[src/rtl/traffic_light_monitor.sv]
// traffic_light_monitor: passive checker on the four-way light bus; decodes phases, locks onto the rotation, flags order/dwell faults.
// Optional rotation counter is built when TRAFFIC_LIGHT_MONITOR_ROTATION_COUNT_EN is defined; otherwise rotations reads 0.
//
// state     | meaning
// ST_SYNC   | waiting for a legal successor transition to lock onto
// ST_LOCKED | tracking the rotation, checking order and dwell on every sample
// ST_FAULT  | fault latched, first cause held until clr_fault
module traffic_light_monitor #(
   parameter int GREEN_CYCLES  = 8,
   parameter int YELLOW_CYCLES = 5,
   parameter int DW            = 4
) (
   input  logic       clk,
   input  logic       rst,
   input  logic [2:0] east,
   input  logic [2:0] south,
   input  logic [2:0] west,
   input  logic [2:0] north,
   input  logic       clr_fault,
   output logic       locked,
   output logic [2:0] phase,
   output logic       fault,
   output logic [1:0] fault_code,
   output logic [7:0] rotations
);

   typedef enum logic [1:0] {
      ST_SYNC   = 2'd0,
      ST_LOCKED = 2'd1,
      ST_FAULT  = 2'd2
   } state_t;

   localparam logic [2:0]    LG = 3'd1;
   localparam logic [2:0]    LY = 3'd2;
   localparam logic [2:0]    LR = 3'd3;
   localparam logic [1:0]    C_ILLEGAL = 2'd0;
   localparam logic [1:0]    C_SEQ     = 2'd1;
   localparam logic [1:0]    C_SHORT   = 2'd2;
   localparam logic [1:0]    C_LONG    = 2'd3;
   localparam logic [DW-1:0] DWELL_ONE = DW'(1);
   localparam logic [DW-1:0] DWELL_MAX = {DW{1'b1}};
   localparam logic [DW-1:0] G_EXP     = DW'(GREEN_CYCLES);
   localparam logic [DW-1:0] Y_EXP     = DW'(YELLOW_CYCLES);

   logic [11:0]   lights_d, lights_q;
   logic          in_vld_d, in_vld_q;
   state_t        state_d, state_q;
   logic [2:0]    phase_d, phase_q;
   logic [DW-1:0] dwell_d, dwell_q;
   logic          locked_d, locked_q;
   logic          fault_d, fault_q;
   logic [1:0]    fault_code_d, fault_code_q;

   logic          dec_vld;
   logic [2:0]    dec_ph;
   logic          changed;
   logic [2:0]    succ;
   logic [DW-1:0] exp_dwell;
`ifdef TRAFFIC_LIGHT_MONITOR_ROTATION_COUNT_EN
   logic          rot_inc;
   logic [7:0]    rot_d, rot_q;
`endif

   always_comb begin
      lights_d = {east, south, west, north};
      in_vld_d = 1'b1;
   end

   always_comb begin
      dec_vld = 1'b1;
      dec_ph  = 3'd0;
      case (lights_q)
         {LG, LR, LR, LR}: dec_ph = 3'd0;
         {LY, LY, LR, LR}: dec_ph = 3'd1;
         {LR, LG, LR, LR}: dec_ph = 3'd2;
         {LR, LY, LY, LR}: dec_ph = 3'd3;
         {LR, LR, LG, LR}: dec_ph = 3'd4;
         {LR, LR, LY, LY}: dec_ph = 3'd5;
         {LR, LR, LR, LG}: dec_ph = 3'd6;
         {LY, LR, LR, LY}: dec_ph = 3'd7;
         default:          dec_vld = 1'b0;
      endcase
   end

   assign changed   = (dec_ph != phase_q);
   assign succ      = phase_q + 3'd1;
   assign exp_dwell = phase_q[0] ? Y_EXP : G_EXP;

   always_comb begin
      state_d      = state_q;
      phase_d      = phase_q;
      dwell_d      = dwell_q;
      fault_code_d = fault_code_q;
`ifdef TRAFFIC_LIGHT_MONITOR_ROTATION_COUNT_EN
      rot_inc      = 1'b0;
`endif
      // The reset value of the input registers is not a real sample; skip it.
      if (in_vld_q) begin
         if (dec_vld) begin
            phase_d = dec_ph;
            if (changed)
               dwell_d = DWELL_ONE;
            else if (dwell_q != DWELL_MAX)
               dwell_d = dwell_q + DWELL_ONE;
         end
         case (state_q)
            ST_SYNC: begin
               if (!dec_vld) begin
                  state_d      = ST_FAULT;
                  fault_code_d = C_ILLEGAL;
               end else if (changed && (dec_ph == succ)) begin
                  state_d = ST_LOCKED;
               end
            end
            ST_LOCKED: begin
`ifdef TRAFFIC_LIGHT_MONITOR_ROTATION_COUNT_EN
               rot_inc = dec_vld && changed && (phase_q == 3'd7) && (dec_ph == 3'd0);
`endif
               if (!dec_vld) begin
                  state_d      = ST_FAULT;
                  fault_code_d = C_ILLEGAL;
               end else if (changed && (dec_ph != succ)) begin
                  state_d      = ST_FAULT;
                  fault_code_d = C_SEQ;
               end else if (changed && (dwell_q < exp_dwell)) begin
                  state_d      = ST_FAULT;
                  fault_code_d = C_SHORT;
               end else if (!changed && (dwell_q == exp_dwell)) begin
                  state_d      = ST_FAULT;
                  fault_code_d = C_LONG;
               end
            end
            ST_FAULT: begin
               // A fresh illegal sample beats a coincident clear and re-latches its own code.
               if (!dec_vld) begin
                  if (clr_fault)
                     fault_code_d = C_ILLEGAL;
               end else if (clr_fault) begin
                  state_d      = ST_SYNC;
                  fault_code_d = C_ILLEGAL;
               end
            end
            default: state_d = ST_SYNC;
         endcase
      end
      locked_d = (state_d == ST_LOCKED);
      fault_d  = (state_d == ST_FAULT);
   end

   always_ff @(posedge clk or negedge rst) begin
      if (!rst) begin
         lights_q     <= {LR, LR, LR, LR};
         in_vld_q     <= 1'b0;
         state_q      <= ST_SYNC;
         phase_q      <= 3'd0;
         dwell_q      <= '0;
         locked_q     <= 1'b0;
         fault_q      <= 1'b0;
         fault_code_q <= 2'd0;
      end else begin
         lights_q     <= lights_d;
         in_vld_q     <= in_vld_d;
         state_q      <= state_d;
         phase_q      <= phase_d;
         dwell_q      <= dwell_d;
         locked_q     <= locked_d;
         fault_q      <= fault_d;
         fault_code_q <= fault_code_d;
      end
   end

`ifdef TRAFFIC_LIGHT_MONITOR_ROTATION_COUNT_EN
   always_comb begin
      rot_d = rot_q;
      if (rot_inc)
         rot_d = rot_q + 8'd1;
   end

   always_ff @(posedge clk or negedge rst) begin
      if (!rst)
         rot_q <= 8'd0;
      else
         rot_q <= rot_d;
   end

   assign rotations = rot_q;
`else
   assign rotations = 8'd0;
`endif

   assign locked     = locked_q;
   assign phase      = phase_q;
   assign fault      = fault_q;
   assign fault_code = fault_code_q;

endmodule

[config.mk]
export PLATFORM = asap7
export DESIGN_NAME = traffic_light_monitor
export DESIGN_NICKNAME = d
export VERILOG_FILES = /design/src/rtl/traffic_light_monitor.sv
export SDC_FILE = /design/constraint.sdc
export NUM_CORES = 1
export LEC_CHECK = 0
export ABC_AREA = 1
export BUFFER_PORTS_ARGS = -buffer_cell BUFx2_ASAP7_75t_R
export CAP_MARGIN = 0
export CORE_ASPECT_RATIO = 1.75
export CORE_MARGIN = 1.5
export CORE_UTILIZATION = 35
export CORNER = BC
export DETAILED_ROUTE_END_ITERATION = 6
export GPL_TIMING_DRIVEN = 0
export SLEW_MARGIN = 15
export SYNTH_ARGS = -nofsm -noshare
export SYNTH_HDL_FRONTEND = slang
export SYNTH_SLANG_ARGS = --single-unit
[constraint.sdc]
# times in ps, capacitances in fF
create_clock -name clk -period 264 [get_ports clk]
set_input_delay 26.4 -clock clk [delete_from_list [all_inputs] [get_ports clk]]
set_output_delay 26.4 -clock clk [all_outputs]
set_load 2 [all_outputs]
==> reports/metrics.yaml, run 1 <==
floorplan:
  die_w_um: 10.09
  num_rows: 45
  die-area_um2: 155.4
  start_util_pct: 35.79
  top_level_ports: 30
  core-area_um2: 85.95
  die_y_um: 15.40
clocking:
  clk_path_buf_depth: 2
  htreeDepth: 1
  cts_root_buf: "BUFx4"
  clock-sinks: 26
  cts_tree: "built"
  cts_made_buffers: 3
  clkLatencyLatePin_ps: 42
  cts.reportedPaths.clkPinSlew_ps: 21
timing:
  layout_min_cycle_time_ps: 274.5
  slew_violations: 0
  tightest_slew_ps: 101.2
  setup_ws_ps: -10.54
  hold_violations: 0
  setup_viol: 8
  max_freq_mhz: 3642
  hold-worst-slack_ps: 4.654
  fin_skew_ps: 2.860
  grt_setup_unrepaired: "yes"
  period_share_pct: 104.0
  slew_headroom_pct: 68.38
logic_synthesis:
  yosys_warnings: 1
  yosys.area_share.simple_pct: 42.23
  synth_commonest_cells: "33 x INVx1, 30 x NOR2x1, 29 x NAND2x1, 26 x DFFASRHQNx1, 15 x OAI21x1"
  synth_compound_area_share_pct: 13.51
  yosys.area.top_type: "DFFASRHQNx1"
  synth_comb_area_leader: "simple AND/OR/NAND/NOR gates"
  synth-xor-area-share_pct: 3.175
  synth_area_um2: 30.76
  synth.yosys.seq_area_share_pct: 32.04
  synth_ff_type: "DFFASRHQNx1"
  synth.top_cell.area_share_pct: 32.04
  post-synth-top-count-cell: "INVx1"
  synthDistinctLibCells: 26
  syn_inst: 242
  synth-seq-cells: 26
  avgSynthCellArea_um2: 0.1271
  ys_top_cells_by_area: "DFFASRHQNx1 32%, NOR2x1 8.5%, NAND2x1 8.2%, NOR2x2 6.6%, OAI21x1 5.7%"
  synth_fa_ha_area_share_pct: 0
  ys_async_sr_fraction_pct: 100.0
drt:
  wirelength_um: 545
  num_vias: 2232
  dr.pass1.iters: 3
  drtIter0Drc: 16
  via_per_inst: 4.949
  ant_nets: 0
  wl_m2_um: 172
  drc: 0
  wl_m4_um: 30
  wl_m3_um: 314
  wl_per_cell_um: 1.208
setup_path:
  reg2reg_from: "lights_q[2]"
  arrival_ps: 313
  critPathCaptureType: "register"
  critPathLaunchType: "register"
  cp_common_cell: "OAI21x1"
  cp_slowest_cell: "DFFASRHQNx1"
  r2r_cells: 14
  rr_endpoint: "fault_code[1]"
  critical_path_class: "reg2reg"
  crit_chain: "NAND2x2 -> NOR2x2 -> NAND2x2 -> BUFx3 -> OAI21x1 -> OAI21x1 -> BUFx3 -> AOI21x1 -> INVx1 -> AOI21x1 -> OAI21x1 -> OAI21x1 -> NAND2x1 -> OAI21x1"
  path_max_fanout: 5
  max_stage_delay_ps: 58
  r2r_slack_ps: -11
  critPathRequiredTime_ps: 303
pwr:
  p_leak_nw: 25.24
  netSwitchingFraction_pct: 35.84
  combPwrFrac_pct: 28.7
  switching_power_mw: 0.09801
  intPower_mw: 0.1754
  p_per_area_nw_per_um2: 6332
  clkPwrFrac_pct: 28.1
  vdd.ir_drop.worst_mv: 2.210
  sequentialPowerShare_pct: 43.2
grt:
  grt_overflow: 0
  grt_pass1_wl_um: 946
  grt_max_degree: 27
  grt_pass1_vias: 2243
  grt.total_usage_pct: 4.665
final_layout:
  stdcell_count: 451
  antenna_cells: 0
  drive_gt1_share_pct: 46.26
  num-nets-final: 377
  fin_area_um2: 43.19
  area_growth_pct: 40.38
hold_path:
  hold_end: "lights_q[0]"
  hp-start: "north[0]"
  hold_path.class: "in2reg"
  hold_depth: 3
placed_design:
  place_congestion: 0.4942
  place.port_buffers: 21
  post-place-ws_ps: -24.02
  place_inst: 386
  placed_cell_area_um2: 36.36
  dp_hpwl_um: 438.5
run_status:
  status: "finished with violations"
  violations: "negative setup slack"
run:
  max_cap_violations: 0
logic make-up after synthesis:
| logic type | count (synthesis) |
|---|---|
| other | 2 |
| buffers and inverters | 52 |
| AO/OA/AOI/OAI | 38 |
| AND/OR/NAND/NOR | 118 |
| flip-flops | 26 |
| XOR/XNOR | 6 |
flip-flops by register name, summed over array words and instances, names as in the netlist:
signal and flops:
lights_q 12, state_q 2, phase 3, in_vld_q 1, dwell_q 4, locked 1, fault 1, fault_code 2
power groups by stage:
stage                     Clock (mW)  Sequential, mW  Combinational [mW]
final                         0.0770           0.118              0.0785
after global routing          0.0850           0.119              0.0832
after CTS                     0.0804           0.118              0.0752
after detailed placement           0           0.123              0.0549
after global placement             0           0.123              0.0545
after floorplan                    0           0.122              0.0432
final cells by class:
cell class / instances / area, um^2
flip-flops and latches: 26 / 9.856
plain buffers: 9 / 0.6561
inverters: 43 / 2.070
fillers: 482 / 42.76
clock inverters: 1 / 0.07290
clock buffers: 3 / 0.3062
repair buffers: 82 / 6.736
tie cells: 35 / 1.531
multi-input cells: 162 / 19.33
well taps: 90 / 2.624
metrics by stage:
step                power [mW]  util, %  setup TNS, ps
finish                  0.2734    50.25         -57.71
CTS                     0.2740    48.82         -55.03
global route            0.2867    50.25         -142.4
global placement        0.1777    42.31         -95.52
detailed placement      0.1782    42.31         -104.1
floorplan               0.1655        -         -8.932
layer usage:
metal	track usage, %	part of all wire [%]	vias up
M2	8.487	32	1199
M3	10.61	58	73
M1	-	-	937
M7	0	0	-
M5	2.165	4.8	0
M6	0	0	0
M4	1.136	5.5	23
worst max-delay path, delay by kind of cell (launching register included):
| family | cells | cell delay, ps |
|---|---|---|
| compound gates | 7 | 88 |
| flops | 1 | 58 |
| buf+inv | 3 | 43 |
| simple gates | 4 | 78 |
repair_timing:
| action | in CTS | in global routing |
|---|---|---|
| setup buffers | 29 | 7 |
| pin swaps | 21 | 20 |
| hold buffers | 25 | 0 |
| gates resized for setup | 11 | 6 |
| endpoints found under the setup margin | 12 | 9 |
| endpoints found under the hold margin | 25 | 0 |
cells in the final DEF, fill, tap and decap left out, drive strengths merged:
cell / instances
XNOR2: 2
TIELO: 8
AOI21: 9
DFFASRHQN: 26
INV: 44
TIEHI: 27
OAI21: 15
AO21: 7
AND3: 8
OR4: 2
OA21: 6
NOR3: 4
NOR2: 44
AND4: 2
AO22: 1
XOR2: 4
NAND3: 10
NAND2: 40
AND2: 8
BUF: 94
worst max-delay path by stage:
stage | start | to | slack [ps] | cells past startpoint
floorplan | lights_q[3] | dwell_q[0] | -9 | 15
global placement | lights_q[7] | dwell_q[0] | -23 | 14
detailed placement | lights_q[9] | dwell_q[0] | -24 | 14
CTS | lights_q[9] | dwell_q[0] | -12 | 14
global route | lights_q[2] | fault_code[1] | -22 | 14
finish | lights_q[2] | fault_code[1] | -11 | 14
Power figures use the tool's default switching activity.
==> run 2, diff against run 1 <==
Settings changed: CAP_MARGIN 0 to unset, SKIP_CTS_REPAIR_TIMING set to 1.
Clock period 264 ps to 290 ps, I/O delays scaled along.
==> run 2 against run 1 <==
Net effect:
- the flow now finishes without violations
- sequential share of layout area rose by 1.4 points
- setup slack better by 18 ps
- largest cell class unchanged
- via count down 4.7%
- final area down 5.9%
- largest power group unchanged
==> reports/metrics.yaml, run 2 (same netlist as run 1, synthesis figures left out) <==
floorplan:
  die-area_um2: 155.4  # unchanged
  start_util_pct: 35.79  # unchanged
  core-area_um2: 85.95  # unchanged
  top_level_ports: 30  # unchanged
  die_w_um: 10.09  # unchanged
  die_y_um: 15.40  # unchanged
  num_rows: 45  # unchanged
final_layout:
  final_core_util_pct: 47.26  # -3.0 points
  num-nets-final: 359  # -4.8%
  layout_commonest_cell: "BUFx2"
  stdcell_count: 433  # -4.0%
  register_area_um2: 9.856  # unchanged
  fin_area_um2: 40.62  # -5.9%
  multiInputGateArea_um2: 18.47  # -4.4%
  area_growth_pct: 32.04
  regMostFlops: "lights_q"
  largest_reg_flops: 12  # unchanged
  drive_gt1_share_pct: 40.23  # -6.0 points
  final.fill_count: 524  # +8.7%
  antenna_cells: 0  # unchanged
  final_cell_mix: "55 x BUFx2, 32 x INVx1, 28 x NOR2x1"
timing:
  tightest_slew_ps: 99.11  # -2.074 ps
  fin_skew_ps: 2.591  # -0.2691 ps
  setup_viol: 0  # -8
  slew_violations: 0  # unchanged
  setup_ws_ps: 7.903  # +18.45 ps
  grt_setup_unrepaired: "yes"
  period_share_pct: 97.27  # -6.7 points
  fin_setup_tns_ps: 0  # +57.71 ps
  max_freq_mhz: 3545  # -2.7%
  hold-worst-slack_ps: 7.304  # +2.650 ps
  hold_violations: 0  # unchanged
  slew_headroom_pct: 69.03  # +0.65 points
  layout_min_cycle_time_ps: 282.1  # +7.553 ps
grt:
  grt_max_degree: 27  # unchanged
  grtUsagem2_pct: 7.950  # -0.54 points
  grt_overflow: 0  # unchanged
  grt_util_m4_pct: 0.8188  # -0.32 points
  grt.total_usage_pct: 4.416  # -0.25 points
  grt_pass1_vias: 2004  # -11%
  grt.busiest_layer: "M3"
  m3_usage_pct: 10.11  # -0.50 points
  grt_pass1_wl_um: 890  # -5.9%
hold_path:
  hold_end: "lights_q[1]"
  hold_depth: 3  # unchanged
  hold_path.class: "in2reg"
  hp-start: "north[1]"
setup_path:
  arrival_ps: 311  # -2 ps
  reg2reg_from: "lights_q[2]"
  r2r_slack_ps: 8  # +18 ps
  critPathRequiredTime_ps: 319  # +16 ps
  rr_endpoint: "dwell_q[0]"
  r2r_cells: 15  # +1
  path_max_fanout: 6  # +1
  critPathCaptureType: "register"
  critPathLaunchType: "register"
  critical_path_class: "reg2reg"
drt:
  via_per_inst: 4.915  # -0.70%
  drtIter0Drc: 20  # +4
  ant_nets: 0  # unchanged
  wl_per_cell_um: 1.233  # +2.1%
  wirelength_um: 534  # -2.0%
  num_vias: 2128  # -4.7%
  drc: 0  # unchanged
  dr.pass1.iters: 4  # +1
placed_design:
  place.port_buffers: 21  # unchanged
  placed_cell_area_um2: 36.36  # unchanged
  place_inst: 386  # unchanged
  dp_hpwl_um: 449.2  # +2.4%
  place_congestion: 0.5010  # +1.4%
  post-place-ws_ps: 1.547  # +25.57 ps
run:
  max_cap_violations: 0  # unchanged
clocking:
  cts_tree: "built"
  clock-sinks: 26  # unchanged
  cts.reportedPaths.clkPinSlew_ps: 21  # about the same
  htreeDepth: 1  # unchanged
  cts_root_buf: "BUFx4"
  clkLatencyLatePin_ps: 42  # about the same
  clk_path_buf_depth: 2  # unchanged
  cts_made_buffers: 3  # unchanged
pwr:
  p_per_area_nw_per_um2: 5966  # -5.8%
  total_power_mw: 0.2423  # -11%
  vdd.ir_drop.worst_mv: 1.978  # -10%
  p_leak_nw: 22.71  # -10%
run_status:
  status: "finished clean"
## run 2: cell types whose count changed in the layout (fill, tap and decap cells not counted), moves of 2 or more
| cell | previous run | this run |
|---|---|---|
| NAND2x1 | 22 | 27 |
| NAND3x2 | 4 | 1 |
| BUFx6f | 4 | 2 |
| NAND2x2 | 18 | 13 |
| NAND3x1 | 6 | 9 |
| BUFx3 | 32 | 16 |
## run 2: critical path: stages (launching register included)
cell,delay [ps]
DFFASRHQNx1,59
NAND2x2,16
INVx1,10
NAND2x1,17
NOR2x2,13
NAND2x2,10
NAND2x1,12
NOR2x2,12
XOR2x2,33
NAND2x2,11
NOR2x2,14
AND3x4,23
NOR2x2,12
INVx2,10
NAND2x1,9
OAI21x1,6
## run 2: metal layers
metal | wire length, um | share of wire (%)
M6 | 0 | 0
M3 | 306 | 57
M7 | 0 | 0
M4 | 20 | 3.7
M2 | 178 | 33
M5 | 29 | 5.4
## run 2: final cells by class
cell class | count | share of cell area, %
Sequential cell | 26 | 24.26
Tap cell | 90 | 6.461
Clock inverter | 1 | 0.1795
Tie cell | 35 | 3.769
Timing Repair Buffer | 64 | 12.42
Clock buffer | 3 | 0.7538
Multi-Input combinational cell | 162 | 45.48
Inverter | 43 | 5.061
Buffer | 9 | 1.615
## run 2: worst max-delay path by stage
| stage | endpoint | startpoint | cells after the start |
|---|---|---|---|
| floorplan | dwell_q[0] | lights_q[3] | 15 |
| global placement | dwell_q[0] | lights_q[7] | 14 |
| detailed placement | dwell_q[0] | lights_q[3] | 15 |
| CTS | dwell_q[0] | lights_q[3] | 15 |
| global route | dwell_q[0] | lights_q[2] | 15 |
| finish | dwell_q[0] | lights_q[2] | 15 |
## run 2: power by group
part           internal [mW]  switching [mW]  total (mW)
combinational         0.0285          0.0361      0.0647
sequential             0.100         0.00806       0.108
clock                 0.0269          0.0422      0.0692
total                  0.156          0.0864       0.242
